This run uses the ASAP7 PDK with modified .lib files. The gates' delay, capacitance and power values were changed, so the results differ from those of the original ASAP7. The other PDK files (.lef, .gds, wire RC) are unchanged.

`src/rtl/tdes_pkg.sv`:
```
// tdes_pkg: command codes, sequencer states and block type for the 3DES host sequencer.
package tdes_pkg;
  localparam logic [2:0] KEY1 = 3'b010;
  localparam logic [2:0] KEY2 = 3'b011;
  localparam logic [2:0] ENC  = 3'b001;
  localparam logic [2:0] DEC  = 3'b000;
  typedef enum logic [2:0] {IDLE, KEY_CMD, BLK_CMD, WAIT_RES, HOLD_OUT} state_e;
  typedef logic [63:0] block_t;
endpackage

```
`src/rtl/tdes_out_buf.sv`:
```
// tdes_out_buf: one-entry result register with valid/ready handshake.
module tdes_out_buf
  import tdes_pkg::*;
(
  input  logic   clk,
  input  logic   n_rst,
  input  logic   load,
  input  block_t load_data,
  input  logic   out_ready,
  output logic   out_valid,
  output block_t out_data
);
  logic   valid_q, valid_d;
  block_t data_q, data_d;
  always_comb begin
    valid_d = load | (valid_q & ~out_ready);
    data_d  = load ? load_data : data_q;
  end
  always_ff @(posedge clk or negedge n_rst)
    if (!n_rst) begin
      valid_q <= 1'b0;
      data_q  <= '0;
    end else begin
      valid_q <= valid_d;
      data_q  <= data_d;
    end
  assign out_valid = valid_q;
  assign out_data  = data_q;
endmodule

```
`src/rtl/tdes_host_sequencer.sv`:
```
// tdes_host_sequencer: sole master of the 3DES command port; loads keys, issues blocks, returns results.
// Optional engine-response watchdog with sticky err_timeout when TDES_SEQ_TIMEOUT_EN is defined.
module tdes_host_sequencer
  import tdes_pkg::*;
#(
  parameter int CNT_W          = 16,
  parameter int TIMEOUT_CYCLES = 64
) (
  input  logic             clk,
  input  logic             n_rst,
  input  logic             key_valid,
  input  logic             key_sel,
  input  logic [63:0]      key_data,
  output logic             key_ready,
  input  logic             in_valid,
  input  logic             in_decrypt,
  input  logic [63:0]      in_data,
  output logic             in_ready,
  output logic             out_valid,
  output logic [63:0]      out_data,
  input  logic             out_ready,
  output logic             des_enable,
  output logic [2:0]       des_mode,
  output logic [63:0]      des_data_in,
  input  logic             des_data_ready,
  input  logic [63:0]      des_data_out,
  output logic [1:0]       keys_loaded,
`ifdef TDES_SEQ_TIMEOUT_EN
  output logic             err_timeout,
`endif
  output logic [CNT_W-1:0] blk_count,
  output logic             busy
);
  state_e             state_q, state_d;
  logic               key_sel_q, key_sel_d;
  logic               dec_q, dec_d;
  block_t             data_q, data_d;
  logic [1:0]         keys_q, keys_d;
  logic [CNT_W-1:0]   cnt_q, cnt_d;
  logic               res_load, tmo_fire;
  block_t             res_data;

  // combinational outputs are forced low while reset is held
  assign key_ready   = n_rst && state_q == IDLE;
  assign in_ready    = key_ready && keys_q == 2'b11 && !out_valid && !key_valid;
  assign des_enable  = state_q == KEY_CMD || state_q == BLK_CMD;
  assign des_mode    = !n_rst ? DEC : state_q == IDLE ? KEY1 :
                       state_q == KEY_CMD ? (key_sel_q ? KEY2 : KEY1) : (dec_q ? DEC : ENC);
  assign des_data_in = data_q;
  assign keys_loaded = keys_q;
  assign blk_count   = cnt_q;
  assign busy        = state_q != IDLE;

  always_comb begin
    state_d   = state_q;
    key_sel_d = key_sel_q;
    dec_d     = dec_q;
    data_d    = data_q;
    keys_d    = keys_q;
    cnt_d     = cnt_q;
    res_load  = 1'b0;
    res_data  = des_data_out;
    case (state_q)
      IDLE:
        if (key_valid) begin
          key_sel_d = key_sel;
          data_d    = key_data;
          state_d   = KEY_CMD;
        end else if (in_valid && in_ready) begin
          dec_d   = in_decrypt;
          data_d  = in_data;
          state_d = BLK_CMD;
        end
      KEY_CMD: begin
        keys_d[key_sel_q] = 1'b1;
        state_d           = IDLE;
      end
      BLK_CMD: state_d = WAIT_RES;
      WAIT_RES:
        if (des_data_ready || tmo_fire) begin
          res_load = 1'b1;
          res_data = des_data_ready ? des_data_out : '0;
          cnt_d    = cnt_q + CNT_W'(des_data_ready);
          state_d  = out_ready ? IDLE : HOLD_OUT;
        end
      HOLD_OUT: state_d = (out_valid && out_ready) ? IDLE : HOLD_OUT;
      default:  state_d = IDLE;
    endcase
  end

  always_ff @(posedge clk or negedge n_rst)
    if (!n_rst) begin
      state_q   <= IDLE;
      key_sel_q <= 1'b0;
      dec_q     <= 1'b0;
      data_q    <= '0;
      keys_q    <= '0;
      cnt_q     <= '0;
    end else begin
      state_q   <= state_d;
      key_sel_q <= key_sel_d;
      dec_q     <= dec_d;
      data_q    <= data_d;
      keys_q    <= keys_d;
      cnt_q     <= cnt_d;
    end

`ifdef TDES_SEQ_TIMEOUT_EN
  localparam int TW = $clog2(TIMEOUT_CYCLES + 1);
  logic [TW-1:0] tmo_q, tmo_d;
  logic          err_q, err_d;
  assign tmo_fire = state_q == WAIT_RES && !des_data_ready && tmo_q == TW'(TIMEOUT_CYCLES - 1);
  always_comb begin
    tmo_d = state_q == WAIT_RES ? tmo_q + TW'(1) : '0;
    err_d = err_q | tmo_fire;
  end
  always_ff @(posedge clk or negedge n_rst)
    if (!n_rst) begin
      tmo_q <= '0;
      err_q <= 1'b0;
    end else begin
      tmo_q <= tmo_d;
      err_q <= err_d;
    end
  assign err_timeout = err_q;
`else
  assign tmo_fire = 1'b0 & (TIMEOUT_CYCLES != 0);
`endif

  tdes_out_buf u_out_buf (
    .clk       (clk),
    .n_rst     (n_rst),
    .load      (res_load),
    .load_data (res_data),
    .out_ready (out_ready),
    .out_valid (out_valid),
    .out_data  (out_data)
  );
endmodule

```
`config.mk`:
```
export PLATFORM = asap7
export DESIGN_NAME = tdes_host_sequencer
export DESIGN_NICKNAME = d
export VERILOG_FILES = /design/src/rtl/tdes_pkg.sv /design/src/rtl/tdes_out_buf.sv /design/src/rtl/tdes_host_sequencer.sv
export SDC_FILE = /design/constraint.sdc
export NUM_CORES = 1
export LEC_CHECK = 0
export ABC_CLOCK_PERIOD_IN_PS = 710
export BC_NLDM_LIB_FILES = /design/modified/asap7sc7p5t_AO_RVT_FF_nldm_211120.lib /design/modified/asap7sc7p5t_INVBUF_RVT_FF_nldm_220122.lib /design/modified/asap7sc7p5t_OA_RVT_FF_nldm_211120.lib /design/modified/asap7sc7p5t_SIMPLE_RVT_FF_nldm_211120.lib /design/modified/asap7sc7p5t_SEQ_RVT_FF_nldm_220123.lib
export BUFFER_PORTS_ARGS = -buffer_cell BUFx2_ASAP7_75t_R
export CORE_ASPECT_RATIO = 2
export CORE_MARGIN = 2.5
export CORE_UTILIZATION = 35
export CORNER = BC
export CTS_CLUSTER_DIAMETER = 15
export DETAILED_ROUTE_END_ITERATION = 10
export GPL_TIMING_DRIVEN = 0
export PLACE_DENSITY_LB_ADDON = 0.08
export SYNTH_ARGS = -nofsm -noshare
export SYNTH_HDL_FRONTEND = slang
export SYNTH_SLANG_ARGS = --single-unit
```
`constraint.sdc`:
```
# times in ps, capacitances in fF
create_clock -name clk -period 710 [get_ports clk]
set_input_delay 71 -clock clk [delete_from_list [all_inputs] [get_ports clk]]
set_output_delay 71 -clock clk [all_outputs]
set_load 3 [all_outputs]
```
`asap7_excerpts/config.mk`:
```
# Some lines of asap7/config.mk
# The design's config.mk overrides what is set with ?=.
export DONT_USE_CELLS          = *x1p*_ASAP7* *xp*_ASAP7*
export DONT_USE_CELLS          += SDF* ICG*
export PLACE_DENSITY ?= 0.60
export MIN_ROUTING_LAYER       ?= M2
export MIN_CLK_ROUTING_LAYER   ?= M4
export MAX_ROUTING_LAYER       ?= M7
```
`asap7_excerpts/tech.lef`:
```
# Some lines of asap7/lef/asap7_tech_1x_201209.lef
LAYER M2
  TYPE ROUTING ;
  DIRECTION HORIZONTAL ;
  WIDTH 0.018 ;
  PITCH 0.045 0.036 ;
END M2
LAYER M3
  TYPE ROUTING ;
  DIRECTION VERTICAL ;
  PITCH 0.036 ;
  WIDTH 0.018 ;
END M3
LAYER M4
  TYPE ROUTING ;
  DIRECTION HORIZONTAL ;
  PITCH 0.048 ;
  WIDTH 0.024 ;
END M4
LAYER M5
  TYPE ROUTING ;
  DIRECTION VERTICAL ;
  PITCH 0.048 ;
  WIDTH 0.024 ;
END M5
LAYER M6
  TYPE ROUTING ;
  DIRECTION HORIZONTAL ;
  PITCH 0.064 ;
  WIDTH 0.032 ;
END M6
LAYER M7
  TYPE ROUTING ;
  DIRECTION VERTICAL ;
  PITCH 0.064 ;
  WIDTH 0.032 ;
  TYPE ROUTING ;
  DIRECTION VERTICAL ;
END M7
# Some lines of asap7/lef/asap7sc7p5t_28_R_1x_220121a.lef
SITE asap7sc7p5t
  CLASS CORE ;
  SIZE 0.054 BY 0.270 ;
END asap7sc7p5t
```
`asap7_excerpts/setRC.tcl`:
```
# Some lines of asap7/setRC.tcl
# Resistance in kohm and capacitance in fF, per um of wire. Final timing uses extracted values instead.
set_layer_rc -layer M2 -resistance 4.62311E-02 -capacitance 1.84542E-01
set_layer_rc -layer M3 -resistance 3.63251E-02 -capacitance 1.53955E-01
set_layer_rc -layer M4 -resistance 2.03083E-02 -capacitance 1.89434E-01
set_layer_rc -layer M5 -resistance 1.93005E-02 -capacitance 1.71593E-01
set_layer_rc -layer M6 -resistance 1.18619E-02 -capacitance 1.76146E-01
set_layer_rc -layer M7 -resistance 1.25311E-02 -capacitance 1.47030E-01
set_wire_rc -signal -resistance 3.23151E-02 -capacitance 1.73323E-01
set_wire_rc -clock -resistance 5.13971E-02 -capacitance 1.44549E-01
```
`asap7_excerpts/modified/cells.lib`:
```
/* modified .lib: these are not the original PDK's values */
/* An excerpt, not the whole library; the values are the modified ones that the flow read. Cells:
   for some kinds of gate, the type with the most total area after synthesis of the first run. It
   also covers part of the worst setup path after synthesis of the first run. Some of that path's
   arcs have their delay table, with only the index points near the path's slews and loads. The
   other tables are samples, cut to their first index points. Units and nominal conditions, the same
   in each file, are given once. Other cells, attributes and tables are omitted. */
/* /design/modified/asap7sc7p5t_AO_RVT_FF_nldm_211120.lib (modified) */
library (asap7sc7p5t_AO_RVT_FF_nldm_211120) {
  delay_model : table_lookup;
  capacitive_load_unit (1,ff);
  leakage_power_unit : "1pW";
  time_unit : "1ps";
  voltage_unit : "1V";
  input_threshold_pct_fall : 50;
  input_threshold_pct_rise : 50;
  nom_voltage : 0.77;
  output_threshold_pct_fall : 50;
  output_threshold_pct_rise : 50;
  slew_lower_threshold_pct_fall : 10;
  slew_lower_threshold_pct_rise : 10;
  slew_upper_threshold_pct_fall : 90;
  slew_upper_threshold_pct_rise : 90;
  lu_table_template (delay_template_7x7_x1) {
    variable_1 : input_net_transition;
    variable_2 : total_output_net_capacitance;
  }
  cell (AOI21x1_ASAP7_75t_R) {
    area : 0.11664;
    leakage_power () {
      value : 69.4816;
    }
    pin (Y) {
      direction : output;
      function : "(!A1 * !B) + (!A2 * !B)";
      timing () {
        related_pin : "A2";
        timing_sense : negative_unate;
        timing_type : combinational;
        cell_rise (delay_template_7x7_x1) {
          index_1 ("10, 20, 40, 80");
          index_2 ("0.36, 0.72");
          values ( \
            "6.2901, 7.10812", \
            "7.60989, 8.57345", \
            "9.52025, 10.6814", \
            "12.3248, 13.7719" \
          );
        }
      }
    }
    pin (A1) {
      direction : input;
      capacitance : 1.22739;
    }
    pin (A2) {
      direction : input;
      capacitance : 1.07887;
    }
    pin (B) {
      direction : input;
      capacitance : 1.2292;
    }
  }
}
/* /design/modified/asap7sc7p5t_INVBUF_RVT_FF_nldm_220122.lib (modified) */
library (asap7sc7p5t_INVBUF_RVT_FF_nldm_211120) {
  lu_table_template (delay_template_7x7_x1) {
    variable_1 : input_net_transition;
    variable_2 : total_output_net_capacitance;
  }
  power_lut_template (power_template_7x7_x1) {
    variable_1 : input_transition_time;
    variable_2 : total_output_net_capacitance;
  }
  cell (BUFx2_ASAP7_75t_R) {
    area : 0.0729;
    leakage_power () {
      value : 67.8433;
    }
    pin (Y) {
      direction : output;
      function : "A";
      timing () {
        related_pin : "A";
        timing_sense : positive_unate;
        timing_type : combinational;
        cell_fall (delay_template_7x7_x1) {
          index_1 ("20, 40, 80");
          index_2 ("5.76, 11.52");
          values ( \
            "21.2681, 27.3381", \
            "25.6796, 31.8293", \
            "31.7626, 38.0826" \
          );
        }
      }
    }
    pin (A) {
      direction : input;
      capacitance : 0.611665;
    }
  }
  cell (INVx1_ASAP7_75t_R) {
    area : 0.04374;
    leakage_power () {
      value : 33.2685;
    }
    pin (Y) {
      direction : output;
      function : "!A";
      timing () {
        related_pin : "A";
        timing_sense : negative_unate;
        timing_type : combinational;
        cell_rise (delay_template_7x7_x1) {
          index_1 ("5, 10, 20");
          index_2 ("0.72, 1.44");
          values ( \
            "5.40546, 7.46082", \
            "6.94372, 9.21103", \
            "9.12066, 12.1323" \
          );
        }
      }
      internal_power () {
        related_pin : "A";
        rise_power (power_template_7x7_x1) {
          index_1 ("5, 10, 20");
          index_2 ("0.72, 1.44");
          values ( \
            "0.226365, 0.233135", \
            "0.217951, 0.222025", \
            "0.22089, 0.222482" \
          );
        }
      }
    }
    pin (A) {
      direction : input;
      capacitance : 0.676879;
    }
  }
}
/* /design/modified/asap7sc7p5t_OA_RVT_FF_nldm_211120.lib (modified) */
library (asap7sc7p5t_OA_RVT_FF_nldm_211120) {
  lu_table_template (delay_template_7x7_x1) {
    variable_1 : input_net_transition;
    variable_2 : total_output_net_capacitance;
  }
  power_lut_template (power_template_7x7_x1) {
    variable_1 : input_transition_time;
    variable_2 : total_output_net_capacitance;
  }
  cell (OA211x2_ASAP7_75t_R) {
    area : 0.11664;
    leakage_power () {
      value : 83.5012;
    }
    pin (Y) {
      direction : output;
      function : "(A1 * B * C) + (A2 * B * C)";
      timing () {
        related_pin : "A1";
        timing_sense : positive_unate;
        timing_type : combinational;
        cell_rise (delay_template_7x7_x1) {
          index_1 ("5, 10, 20");
          index_2 ("1.44, 2.88, 5.76");
          values ( \
            "13.1641, 15.1256, 18.3652", \
            "14.1295, 16.0259, 19.2811", \
            "15.9882, 17.9306, 21.1736" \
          );
        }
      }
      internal_power () {
        related_pin : "C";
        when : "(!A1 * A2 * B)";
        rise_power (power_template_7x7_x1) {
          index_1 ("5, 10");
          index_2 ("1.44, 2.88");
          values ( \
            "0.348294, 0.357399", \
            "0.345064, 0.353861" \
          );
        }
      }
    }
    pin (A1) {
      direction : input;
      capacitance : 0.405875;
    }
    pin (A2) {
      direction : input;
      capacitance : 0.427814;
    }
    pin (B) {
      direction : input;
      capacitance : 0.327763;
    }
    pin (C) {
      direction : input;
      capacitance : 0.335446;
    }
  }
}
/* /design/modified/asap7sc7p5t_SIMPLE_RVT_FF_nldm_211120.lib (modified) */
library (asap7sc7p5t_SIMPLE_RVT_FF_nldm_250407) {
  lu_table_template (delay_template_7x7) {
    variable_1 : input_net_transition;
    variable_2 : total_output_net_capacitance;
  }
  cell (AND2x2_ASAP7_75t_R) {
    area : 0.08748;
    cell_leakage_power : 74.9394;
    leakage_power () {
      value : 74.9394;
    }
    pin (Y) {
      direction : output;
      function : "(A * B)";
    }
    pin (A) {
      direction : input;
      capacitance : 0.412835;
    }
    pin (B) {
      direction : input;
      capacitance : 0.421218;
    }
  }
  cell (AND4x1_ASAP7_75t_R) {
    area : 0.10206;
    pin (Y) {
      direction : output;
      function : "(A * B * C * D)";
      timing () {
        related_pin : "A";
        timing_sense : positive_unate;
        timing_type : combinational;
        cell_rise (delay_template_7x7) {
          index_1 ("20, 40, 80");
          index_2 ("0.72, 1.44, 2.88");
          values ( \
            "27.7954, 31.2979, 37.1743", \
            "32.412, 35.9806, 42.0274", \
            "39.1844, 42.6972, 48.6226" \
          );
        }
      }
    }
    pin (A) {
      direction : input;
      capacitance : 0.480041;
    }
    pin (B) {
      direction : input;
      capacitance : 0.448117;
    }
    pin (C) {
      direction : input;
      capacitance : 0.446841;
    }
    pin (D) {
      direction : input;
      capacitance : 0.459941;
    }
  }
  cell (NAND2x1_ASAP7_75t_R) {
    area : 0.08748;
    cell_leakage_power : 97.8506;
    leakage_power () {
      value : 97.8506;
    }
    pin (Y) {
      direction : output;
      function : "(!A) + (!B)";
      timing () {
        related_pin : "A";
        timing_sense : negative_unate;
        timing_type : combinational;
        cell_rise (delay_template_7x7) {
          index_1 ("5, 10");
          index_2 ("0.72, 1.44, 2.88");
          values ( \
            "8.76308, 11.0256, 15.4237", \
            "10.6152, 12.8913, 17.3193" \
          );
        }
      }
    }
    pin (A) {
      direction : input;
      capacitance : 1.06819;
    }
    pin (B) {
      direction : input;
      capacitance : 1.06974;
    }
  }
  cell (NOR2x1_ASAP7_75t_R) {
    area : 0.08748;
    cell_leakage_power : 54.13;
    leakage_power () {
      value : 54.13;
    }
    pin (Y) {
      direction : output;
      function : "(!A * !B)";
      timing () {
        related_pin : "A";
        timing_sense : negative_unate;
        timing_type : combinational;
        cell_fall (delay_template_7x7) {
          index_1 ("10, 20, 40, 80");
          index_2 ("5.76, 11.52, 23.04");
          values ( \
            "15.5972, 25.784, 46.078", \
            "18.0177, 28.2171, 48.5312", \
            "22.7753, 33.1446, 53.4728", \
            "29.7554, 42.4985, 63.3345" \
          );
        }
      }
    }
    pin (A) {
      direction : input;
      capacitance : 0.838869;
    }
    pin (B) {
      direction : input;
      capacitance : 0.850226;
    }
  }
  cell (OR3x1_ASAP7_75t_R) {
    area : 0.08748;
    cell_leakage_power : 68.4383;
    leakage_power () {
      value : 68.4383;
    }
    pin (Y) {
      direction : output;
      function : "(A) + (B) + (C)";
      timing () {
        related_pin : "A";
        timing_sense : positive_unate;
        timing_type : combinational;
        cell_rise (delay_template_7x7) {
          index_1 ("5, 10");
          index_2 ("0.72, 1.44");
          values ( \
            "11.4834, 13.876", \
            "13.101, 15.4967" \
          );
        }
      }
    }
    pin (A) {
      direction : input;
      capacitance : 0.594862;
    }
    pin (B) {
      direction : input;
      capacitance : 0.558;
    }
    pin (C) {
      direction : input;
      capacitance : 0.588104;
    }
  }
  cell (TIEHIx1_ASAP7_75t_R) {
    area : 0.04374;
    cell_leakage_power : 1.15889;
    leakage_power () {
      value : 1.15889;
    }
    pin (H) {
      direction : output;
      function : "1";
    }
  }
  cell (XNOR2x2_ASAP7_75t_R) {
    area : 0.16038;
    cell_leakage_power : 240.809;
    leakage_power () {
      value : 240.809;
    }
    pin (Y) {
      direction : output;
      function : "(A * B) + (!A * !B)";
      timing () {
        related_pin : "A";
        timing_sense : non_unate;
        timing_type : combinational;
        cell_rise (delay_template_7x7) {
          index_1 ("5, 10, 20");
          index_2 ("1.44, 2.88");
          values ( \
            "23.4309, 25.9931", \
            "24.7365, 27.3048", \
            "27.0216, 29.5866" \
          );
        }
      }
    }
    pin (A) {
      direction : input;
      capacitance : 0.898259;
    }
    pin (B) {
      direction : input;
      capacitance : 0.841902;
    }
  }
}
/* /design/modified/asap7sc7p5t_SEQ_RVT_FF_nldm_220123.lib (modified) */
library (asap7sc7p5t_SEQ_RVT_FF_nldm_220123) {
  lu_table_template (delay_template_7x7) {
    variable_1 : input_net_transition;
    variable_2 : total_output_net_capacitance;
  }
  power_lut_template (passive_power_template_7x1) {
    variable_1 : input_transition_time;
  }
  cell (DFFASRHQNx1_ASAP7_75t_R) {
    area : 0.37908;
    leakage_power () {
      value : 190.671;
    }
    pin (QN) {
      direction : output;
      function : "IQN";
      timing () {
        related_pin : "CLK";
        timing_sense : non_unate;
        timing_type : rising_edge;
        cell_rise (delay_template_7x7) {
          index_1 ("5, 10, 20");
          index_2 ("2.88, 5.76, 11.52");
          values ( \
            "57.4187, 69.4194, 89.8335", \
            "59.3134, 71.3117, 91.7717", \
            "62.671, 74.6729, 95.1252" \
          );
        }
      }
    }
    pin (CLK) {
      direction : input;
      capacitance : 0.412585;
      internal_power () {
        when : "(!D * !RESETN * !SETN * !QN)";
        rise_power (passive_power_template_7x1) {
          index_1 ("5, 10, 20");
          values ( \
            "0.52182, 0.51427, 0.506956" \
          );
        }
      }
    }
    pin (D) {
      direction : input;
      capacitance : 0.511212;
    }
    pin (RESETN) {
      direction : input;
      capacitance : 0.658385;
    }
    pin (SETN) {
      direction : input;
      capacitance : 0.954857;
    }
    ff (IQN,IQNN) {
      clear : "!SETN";
      clocked_on : "CLK";
      next_state : "!D";
      preset : "!RESETN";
    }
  }
}
```
Results with the modified .lib:
=== The excerpt's cells in the synthesized netlist of the first run ===
{| class="wikitable"
|+ Cells by type
! cell !! count !! area of all instances (um2)
|-
| DFFASRHQNx1 || 152 || 57.620
|-
| INVx1 || 218 || 9.535
|-
| OA211x2 || 65 || 7.582
|-
| AOI21x1 || 64 || 7.465
|-
| AND2x2 || 69 || 6.036
|-
| NAND2x1 || 65 || 5.686
|-
| BUFx2 || 36 || 2.624
|-
| XNOR2x2 || 9 || 1.443
|-
| OR3x1 || 8 || 0.700
|-
| NOR2x1 || 6 || 0.525
|-
| AND4x1 || 2 || 0.204
|-
| TIEHIx1 || 1 || 0.044
|-
| types not in the excerpt (14) || 109 || 10.439
|-
| all cells || 804 || 109.904
|}

=== Cell delays on the worst setup path before layout of the first run ===
No wires, ideal clock.

* Path kind: register -> register
* Launch clock arrival: 0.0 ps

{| class="wikitable"
|+ Arc by arc
! cell !! timing arc !! edges !! input slew (ps) !! load (fF) !! cell delay (ps) !! arrival at the output (ps)
|-
| DFFASRHQNx1 || CLK -> QN || rise -> rise || 0.0 || 5.35 || 65.8 || 65.8
|-
| AND4x1 || A -> Y || rise -> rise || 51.5 || 0.73 || 34.4 || 100.3
|-
| BUFx3 || A -> Y || rise -> rise || 13.7 || 4.20 || 15.1 || 115.3
|-
| AND5x2 || D -> Y || rise -> rise || 10.4 || 3.36 || 40.3 || 155.6
|-
| NOR2x1 || A -> Y || rise -> fall || 22.1 || 7.98 || 22.5 || 178.0
|-
| BUFx2 || A -> Y || fall -> fall || 34.0 || 10.79 || 29.7 || 207.8
|-
| AOI21x1 || A2 -> Y || fall -> rise || 26.3 || 0.51 || 8.6 || 216.4
|}

* Data arrival time: 216.4 ps
* Required time: 691.5 ps
* Setup slack: 475.1 ps

Results with the modified .lib:
==> impl_results.md, run 1 <==
* Outcome: complete, no violations
* Clock tree from TritonCTS: built
* DRT antenna net count at 0
* Final WL at approximately 3400 um
* DIE HEIGHT at 30.1 um
* Proportion of register bits with asynchronous set or reset after synthesis at 1.00
* Critical path data arrival time at approximately 260 ps
* Worst stage delay on the critical path at around 35 ps
* Unrepaired setup endpoints after global routing: no
* Setup-failing EPs final at 0
* Standard-cell rows at 92
* Hold buffer count at cts at 0
* Fraction of the yosys area taken by sequential cells at 0.524
* Final hold slack at 12.6 ps
* Final period util at 0.463
* Leading cell type by number of instances after synthesis: INVx1_ASAP7_75t_R
* Detailed-route via count at ~8,700
* Routed WL per cell at approximately 2.2 um
* Syn Area/Cell at approximately 0.14 sq um
* CTS clock-pin slew for the worst setup and hold paths at ~8.5 ps
* Least-Margin Pin Slew at 139 ps
* M4 wirelength from detailed routing at 701 um
* Global Route Usage Sum at 0.0781
* Total power per unit cell area at roughly 16,000 nW/um^2
* Final Cell Area at 155 sq um
* Final hold vios at 0
* Crit-path slowest cell: AND4x1_ASAP7_75t_R
* M3 WL post-DR at about 1300 um
* Final worst-path setup slack at ~380 ps
* Max frequency at between 3 and 4 GHz
* Commonest cells in the netlist: 218 x INVx1_ASAP7_75t_R, 152 x DFFASRHQNx1_ASAP7_75t_R, 69 x AND2x2_ASAP7_75t_R
* Critical path capture point type: primary output
* Synthesized area at roughly 110 sq um
* Sink Count at between 150 and 200
* Setup Buffers After CTS at 0
* Kind of cell with the highest combined delay on the critical path: buffers and inverters
* Distinct cell type count of the synthesized netlist at 26
* First-iteration detailed-routing DRC count at 191
* Worst endpoint required time at approximately 640 ps
* Critical path class: input pin to primary output
* Net count reported at finish at roughly 1,500
* Cell type with the largest total area after synthesis: DFFASRHQNx1_ASAP7_75t_R
* Overflow left after global routing at 0
* Count of instances resized after the clock tree is built at 0
* Highest fanout seen on the critical path at a little under 70
* Buffers added on ports at approximately 350
* Via density per instance at between 5 and 6
* Area grow syn2layout at 40.9%
* M2 layer wirelength in the final routing at 1230 um
* Worst-case setup slack after placement at between 300 and 400 ps
* Sum of buffers and inverters on the critical path at 4
* Pin count of the biggest net entering global routing at 69
* Root buf cell: BUFx8_ASAP7_75t_R
* Synthesis-stage register bit count at ~150
* Fillcell total at roughly 1,800
* Final setup TNS at 0 ps
* Die span in x at 17.5 um
* Detailed-routing iteration count for the pre-antenna-repair pass at 4
* Wire length of the first global-routing pass at roughly 5000 um
* Core area at between 300 and 400 sq um
* Placed Instance Area at about 150 sq um
* Final setup skew at roughly 9.5 ps
* Overall power at roughly 0.0025 W
* Starting density of the core at 0.355
* Number of global-route vias before repair at 8,239
* Ranking of synthesized cells by area: DFFASRHQNx1_ASAP7_75t_R 52%, INVx1_ASAP7_75t_R 8.7%, OA211x2_ASAP7_75t_R 6.9%
* Buffer levels on the longest clock path at 2
* Worst min path class: input pin to async pin
* Max_cap viols at 0
* Placed wire-length estimate after detailed placement at between 2000 and 3000 um
* Synth top area share at 0.524
* Time the final worst path needs with I/O delays and setup at between 300 and 400 ps
* # H-tree levels at 4
* Yosys warnings at 1
* I/O pin count at 354
* Post-synthesis instance total at 804
* Antenna Cells at 0
* DRC violations left at 0
* CP Cell Sequence: BUFx3, BUFx16f, AND4x1, BUFx3, AND4x1, BUFx2
* Type of origin of the critical path: input pin
* Leakage power at a little over 70 nW
* Later-pin clock latency in the skew report at between 50 and 60 ps
* Final Wtd Congestion at approximately 0.55
* Num CTS Buffers at 17
* Share of layout cells above drive strength 1 at 0.437
* Top FF cell, synth: DFFASRHQNx1_ASAP7_75t_R
* Die footprint at between 500 and 600 sq um
* Normalized max-slew margin at 0.564
* Total count of max-transition violations in the final report at 0
* Worst ir drop on vdd at 4.58 mV
-- state kept, by name, summed over array words and instances (netlist names) --
| signal | count |
|---|---|
| dec_q | 1 |
| key_sel_q | 1 |
| blk_count | 16 |
| keys_loaded | 2 |
| des_data_in | 64 |
| u_out_buf.out_data | 64 |
| state_q | 3 |
| u_out_buf.out_valid | 1 |
-- report_power, final --
part	internal (W)	total (W)	leakage (nW)	switching (W)
Clock	0.000462	0.000598	5.13	0.000136
Sequential	0.000831	0.000918	17.9	0.0000867
Combinational	0.000585	0.00100	47.4	0.000418
Total	0.00188	0.00252	70.4	0.000641
-- routing by layer --
layer	up-vias	share of wire	GRT usage
M6	0	0	0
M2	4613	0.36	0.160
M3	631	0.37	0.123
M5	4	0.065	0.0349
M1	3356	-	-
M7	-	0	0
M4	120	0.20	0.0760
-- cell usage in the layout (no fill, tap or decap), types with 6 or more instances in the layout --
cell type and n:
BUFx3_ASAP7_75t_R 9, OR4x1_ASAP7_75t_R 6, TIEHIx1_ASAP7_75t_R 152, NAND2x1_ASAP7_75t_R 65, AOI21x1_ASAP7_75t_R 64, INVx1_ASAP7_75t_R 218, XNOR2x2_ASAP7_75t_R 9, OAI21x1_ASAP7_75t_R 6
OA21x2_ASAP7_75t_R 6, BUFx2_ASAP7_75t_R 389, DFFASRHQNx1_ASAP7_75t_R 152, NOR2x1_ASAP7_75t_R 6, AO21x1_ASAP7_75t_R 67, AND2x2_ASAP7_75t_R 69, OA211x2_ASAP7_75t_R 65, BUFx16f_ASAP7_75t_R 18
OR3x1_ASAP7_75t_R 8
-- worst paths after layout --
| check | endpoint | cells past startpoint | slack, ps | startpoint |
|---|---|---|---|---|
| worst max register to register | des_data_in[12] | 6 | 443 | state_q[2] |
| worst min register to register | keys_loaded[1] | 1 | 42 | keys_loaded[1] |
| max in group asynchronous | state_q[0] | 2 | 616 | n_rst |
| worst max-delay path | in_ready | 6 | 381 | n_rst |
| worst min-delay path | des_data_in[23] | 1 | 13 | n_rst |
| min in group clk | u_out_buf.out_data[56] | 2 | 19 | des_data_out[56] |
-- logic make-up after synthesis --
logic type / Yosys count / synth area share
xor+xnor: 13 / 0.0194
simple gates: 165 / 0.135
other cells: 2 / 0.000796
buf+inv: 263 / 0.118
flops: 152 / 0.524
compound gates: 209 / 0.203
-- per-stage QoR --
| step | util | std cells |
|---|---|---|
| 2_1_floorplan | - | 955 |
| 3_3_place_gp | 0.476 | 1491 |
| 3_5_place_dp | 0.478 | 1493 |
| 4_1_cts | 0.500 | 1525 |
| 5_1_grt | 0.500 | 1525 |
| 6_report | 0.500 | 1525 |
-- final cells by class --
type	count	area, sq um	share of cell area
flip-flops and latches	152	57.6	0.372
multi-input cells	387	39.3	0.253
repair buffers	354	26.3	0.170
inverters	219	9.61	0.0620
tie cells	153	6.69	0.0432
clock buffers	23	6.04	0.0390
well taps	184	5.37	0.0346
plain buffers	44	3.32	0.0215
clock inverters	9	0.671	0.00433
Note: power is estimated with default switching activity, not from simulation.
==> run 2: changes to the inputs <==
--- a/config.mk
+++ b/config.mk
@@ -5,7 +5,7 @@
 export SDC_FILE = /design/constraint.sdc
 export NUM_CORES = 1
 export LEC_CHECK = 0
-export ABC_CLOCK_PERIOD_IN_PS = 710
+export ABC_CLOCK_PERIOD_IN_PS = 260
 export BC_NLDM_LIB_FILES = /design/modified/asap7sc7p5t_AO_RVT_FF_nldm_211120.lib /design/modified/asap7sc7p5t_INVBUF_RVT_FF_nldm_220122.lib /design/modified/asap7sc7p5t_OA_RVT_FF_nldm_211120.lib /design/modified/asap7sc7p5t_SIMPLE_RVT_FF_nldm_211120.lib /design/modified/asap7sc7p5t_SEQ_RVT_FF_nldm_220123.lib
 export BUFFER_PORTS_ARGS = -buffer_cell BUFx2_ASAP7_75t_R
 export CORE_ASPECT_RATIO = 2
==> constraint.sdc (replaced) <==
# times in ps, capacitances in fF
create_clock -name clk -period 260 [get_ports clk]
set_input_delay 26 -clock clk [delete_from_list [all_inputs] [get_ports clk]]
set_output_delay 26 -clock clk [all_outputs]
set_load 3 [all_outputs]
Results with the modified .lib:
==> impl_results.md, run 2 (synthesis results as in run 1) <==
* Outcome: finished with violations
* Failing checks: negative hold slack
* Kind of cell with the highest combined delay on the critical path: simple AND/OR/NAND/NOR gates
* Antenna Cells at 0
* Utilization after layout at 0.607
* Normalized max-slew margin at 0.569
* Setup slack of the worst register-to-register path at about 10 ps
* Placed wire-length estimate after detailed placement at between 2000 and 3000 um
* Standard-cell rows at 92
* Final Wtd Congestion at 0.554
* Max_cap viols at 0
* Via density per instance at 5.49
* Final hold slack at -0.394 ps
* Final worst-path setup slack at ~10 ps
* Worst min path class: input pin to async pin
* Total count of max-transition violations in the final report at 0
* Area grow syn2layout at 71.2%
* CP Cell Sequence: OR4x1, OR3x1, BUFx3, OR5x1, XNOR2x1
* Max frequency at around 4 GHz
* Detailed-route via count at about 11,000
* Die span in x at 17.5 um
* DRC violations left at 0
* Routed WL per cell at a little under 2 um
* Die footprint at ~530 sq um
* Final period util at 0.960
* # H-tree levels at 4
* Worst-case setup slack after placement at -20.3 ps
* Time the final worst path needs with I/O delays and setup at 250 ps
* Sink Count at between 150 and 200
* First-iteration detailed-routing DRC count at roughly 200
* Unrepaired setup endpoints after global routing: no
* Net count reported at finish at between 1,500 and 2,000
* Later-pin clock latency in the skew report at approximately 57 ps
* I/O pin count at 354
* DIE HEIGHT at about 30 um
* Fillcell total at 1,701
* Least-Margin Pin Slew at ~140 ps
* Overall power at 0.00750 W
* Combined area of the multi-input logic cells at around 39 sq um
* Commonest non-fill, non-tap cell in the layout: BUFx2_ASAP7_75t_R
* Pin count of the biggest net entering global routing at approximately 70
* DRT antenna net count at 0
* Final setup skew at 9.27 ps
* Highest fanout seen on the critical path at 10
* Detailed-routing iteration count for the pre-antenna-repair pass at 4
* Overflow left after global routing at 0
* Worst endpoint required time at 297 ps
* Final WL at between 3000 and 4000 um
* Footprint of the flip-flops and latches at 57.6 sq um
* Most used cells in the layout excluding fill and tap cells: 840 x BUFx2_ASAP7_75t_R, 218 x INVx1_ASAP7_75t_R, 152 x DFFASRHQNx1_ASAP7_75t_R, 152 x TIEHIx1_ASAP7_75t_R, 69 x AND2x2_ASAP7_75t_R
* Buffers added on ports at ~350
* Type of origin of the critical path: flop
* Setup-failing EPs final at 0
* Sum of buffers and inverters on the critical path at 1
* Final hold vios at 1
* Share of layout cells above drive strength 1 at 0.580
* Worst stage delay on the critical path at between 70 and 80 ps
* Num CTS Buffers at 17
* Leakage power at between 80 and 90 nW
* Crit-path slowest cell: DFFASRHQNx1_ASAP7_75t_R
* Number of global-route vias before repair at 9,758
* Total power per unit cell area at 39,900 nW/um^2
* CTS clock-pin slew for the worst setup and hold paths at 8 ps
* Core area at between 300 and 400 sq um
* Worst ir drop on vdd at around 12 mV
* Critical path data arrival time at approximately 290 ps
* Starting density of the core at 0.355
* Clock tree from TritonCTS: built
* Wire length of the first global-routing pass at between 5000 and 6000 um
* Buffer levels on the longest clock path at 2
* Critical path class: flop to flop
* Root buf cell: BUFx8_ASAP7_75t_R
* Global Route Usage Sum at 0.0839
* Critical path capture point type: flop
==> run 2: cell types whose count changed in the layout (fill, tap and decap cells not counted), sizes merged <==
cell | before | now
BUF | 421 | 875
==> run 2: path summary, 6_finish.rpt <==
check,to,from,cells past startpoint
worst max-delay path,blk_count[14],state_q[0],5
worst min-delay path,des_data_in[16],n_rst,4
worst max register to register,blk_count[14],state_q[0],5
worst min register to register,keys_loaded[1],keys_loaded[1],1
max in group asynchronous,des_data_in[41],n_rst,5
min in group clk,des_data_in[8],key_data[8],5
==> run 2: power breakdown <==
part / switching (W) / internal (W)
Sequential: 0.000232 / 0.00227
Combinational: 0.00126 / 0.00211
Clock: 0.000375 / 0.00126
Total: 0.00187 / 0.00564
==> run 2: timing repair <==
action | 4_1_cts | 5_1_grt
resized for setup | 0 | 2
setup buffers | 1 | 2
endpoints found under the setup margin | 3 | 64
endpoints found under the hold margin | 171 | 66
hold buffers | 306 | 146
pin swaps | 0 | 2
==> run 2: metal layers <==
metal / routed length [um] / GRT usage
M4: 701 / 0.0714
M3: 1650 / 0.149
M5: 183 / 0.0290
M6: 0 / 0
M7: 0 / 0
M2: 1350 / 0.169
==> run 2: layout make-up <==
class / count / area share
Tie cell: 153 / 0.0356
Timing Repair Buffer: 808 / 0.316
Sequential cell: 152 / 0.306
Tap cell: 184 / 0.0285
Inverter: 219 / 0.0511
Clock buffer: 23 / 0.0321
Multi-Input combinational cell: 387 / 0.209
Clock inverter: 9 / 0.00357
Buffer: 44 / 0.0178
==> run 2: worst reg2reg max path: cells and delay by family, from the launching register on <==
kind / cells / stage delay (ps)
and+or+nand+nor: 3 / 132
DFF: 1 / 73
xor gates and xnor gates: 1 / 11
buffers and inverters: 1 / 20
==> run 2: per-stage QoR <==
stage / setup TNS [ps] / cells / hold slack (ps) / area, sq um
after floorplan: 0 / 955 / 5.04 / 117
final: 0 / 1979 / -0.394 / 188
after detailed placement: -1117 / 1493 / 23.8 / 148
after global routing: 0 / 1979 / -1.61 / 188
after CTS: 0 / 1832 / -15.9 / 177
after global placement: -9268 / 1491 / 34.0 / 148
==> run 3: changes to the inputs <==
--- a/config.mk
+++ b/config.mk
@@ -16,6 +16,7 @@
 export DETAILED_ROUTE_END_ITERATION = 10
 export GPL_TIMING_DRIVEN = 0
 export PLACE_DENSITY_LB_ADDON = 0.08
+export SETUP_SLACK_MARGIN = 40.0
 export SYNTH_ARGS = -nofsm -noshare
 export SYNTH_HDL_FRONTEND = slang
 export SYNTH_SLANG_ARGS = --single-unit
Results with the modified .lib:
==> impl_results.md, run 3 (synthesis results as in run 1) <==
* Worst ir drop on vdd at roughly 12 mV
* Time the final worst path needs with I/O delays and setup at 226 ps
* Routed WL per cell at around 2 um
* Number of cells traversed by the worst hold path at 5
* Area grow syn2layout at 73.1%
* # H-tree levels at 4
* Later-pin clock latency in the skew report at between 50 and 60 ps
* CP Cell Sequence: BUFx3, AND4x1, BUFx3, AND5x2, OR2x2, BUFx6f, BUFx6f, OA211x2, AOI21x1
* Global Route Usage Sum at 0.0864
* Root buf cell: BUFx8_ASAP7_75t_R
* Critical path data arrival time at about 270 ps
* Clock tree from TritonCTS: built
* Buffer levels on the longest clock path at 2
* Die span in x at between 15 and 20 um
* Final setup skew at about 4.3 ps
* Type of origin of the critical path: flop
* Num CTS Buffers at 17
* Total count of max-transition violations in the final report at 0
* Number of instances in the placed design at around 1,500
* Overflow left after global routing at 0
* Highest fanout seen on the critical path at 10
* Worst min path class: input pin to flop
* First-iteration detailed-routing DRC count at between 200 and 250
* Core area at a little over 300 sq um
* Max frequency at about 4.4 GHz
* Total power per unit cell area at 39,500 nW/um^2
* Overall power at 0.00751 W
* DRT antenna net count at 0
* I/O pin count at approximately 350
* DIE HEIGHT at between 30 and 40 um
* Utilization after layout at 0.614
* Worst endpoint required time at ~300 ps
* Final WL at between 4000 and 5000 um
* Critical path capture point type: flop
* Normalized max-slew margin at 0.517
* Reg-to-reg startpoint: state_q[2]
* Crit-path slowest cell: DFFASRHQNx1_ASAP7_75t_R
* Final period util at 0.869
* CTS clock-pin slew for the worst setup and hold paths at between 8 and 9 ps
* Pin count of the biggest net entering global routing at 66
* Die footprint at between 500 and 600 sq um
* Cell Count, Final, Fillers Out at between 1,500 and 2,000
* Via density per instance at approximately 5.6
* Starting density of the core at 0.355
* Antenna Cells at 0
* Final hold slack at roughly 1.2 ps
* Detailed-routing iteration count for the pre-antenna-repair pass at 3
* Net count reported at finish at about 2,000
* Wire length of the first global-routing pass at around 5700 um
* Share of layout cells above drive strength 1 at 0.583
* Launch instance of the worst min-delay path: key_data[35]
* Number of global-route vias before repair at 9,905
* Final Wtd Congestion at 0.560
* Worst stage delay on the critical path at about 47 ps
* Commonest non-fill, non-tap cell in the layout: BUFx2_ASAP7_75t_R
* Detailed-route via count at 11,100
* Most used cells in the layout excluding fill and tap cells: 827 x BUFx2_ASAP7_75t_R, 218 x INVx1_ASAP7_75t_R, 152 x DFFASRHQNx1_ASAP7_75t_R, 152 x TIEHIx1_ASAP7_75t_R, 69 x AND2x2_ASAP7_75t_R
* Buffers added on ports at 352
* Critical path class: flop to flop
* Placed wire-length estimate after detailed placement at about 2900 um
* Number of cells on the worst reg-to-reg path at 9
* Setup-failing EPs final at 0
* Least-Margin Pin Slew at approximately 150 ps
* Outcome: complete, no violations
* Origin of the worst setup path: state_q[2]
* Leakage power at about 90 nW
* DRC violations left at 0
* Max_cap viols at 0
* Final hold vios at 0
* Unrepaired setup endpoints after global routing: yes
* Sink Count at roughly 150
* Standard-cell rows at between 90 and 100
-- run 3: cell count changes in the layout (fill, tap and decap cells not counted) --
cell	delta
INVx2_ASAP7_75t_R	+2
BUFx2_ASAP7_75t_R	-13
BUFx12_ASAP7_75t_R	+1
BUFx4f_ASAP7_75t_R	+1
INVx5_ASAP7_75t_R	-1
BUFx6f_ASAP7_75t_R	+12
BUFx3_ASAP7_75t_R	+14
INVx3_ASAP7_75t_R	-1
INVx4_ASAP7_75t_R	-2
-- run 3: through the flow --
| stage | area (sq um) | TNS [ps] | setup WS (ps) |
|---|---|---|---|
| floorplan | 117 | 0 | 27.3 |
| global placement | 148 | -8871 | -136 |
| detailed placement | 149 | 0 | 10.2 |
| CTS | 180 | 0 | 31.3 |
| global route | 190 | 0 | 27.6 |
| finish | 190 | 0 | 34.1 |
-- run 3: what timing repair did --
action,in CTS,in global routing
pin swaps,4,9
endpoints found under the setup margin,130,74
gates resized for setup,12,3
hold endpoints to repair,167,95
cloned,5,1
setup buffers,13,4
hold buffers,310,136
-- run 3: power by group --
| part | switching (W) | internal, W | total [W] |
|---|---|---|---|
| clock network | 0.000355 | 0.00129 | 0.00164 |
| logic | 0.00128 | 0.00209 | 0.00337 |
| registers | 0.000226 | 0.00227 | 0.00250 |
| total | 0.00186 | 0.00565 | 0.00751 |
-- run 3: path summary, 6_finish.rpt --
| check | end | slack (ps) |
|---|---|---|
| min | des_data_in[35] | 1 |
| max in group asynchronous | des_data_in[19] | 193 |
| min reg2reg | keys_loaded[1] | 41 |
| min in group asynchronous | des_data_in[2] | 11 |
| max reg2reg | des_data_in[29] | 34 |
| max | des_data_in[29] | 34 |
-- run 3: metal layers --
layer	wire length [um]	up-vias	part of all wire	GRT usage
M1	-	4293	-	-
M2	1410	5766	0.35	0.179
M3	1660	876	0.41	0.150
M4	772	125	0.19	0.0752
M5	176	4	0.044	0.0272
M6	0	2	0	0
M7	0	-	0	0
-- run 3: layout make-up --
class                   count  area [sq um]
clock buffers              23          6.20
fillers                  1642           120
plain buffers              44          3.89
well taps                 184          5.37
multi-input cells         387          39.3
repair buffers            823          61.1
tie cells                 153          6.69
flip-flops and latches    152          57.6
inverters                 219          9.61
clock inverters             7         0.437
-- run 3: critical path: cells and delay by family (launching register included) --
family,cells,cell delay (ps)
and+or+nand+nor,3,90
buffers and inverters,4,57
DFF,1,47
AOI/OAI and AO/OA,2,19
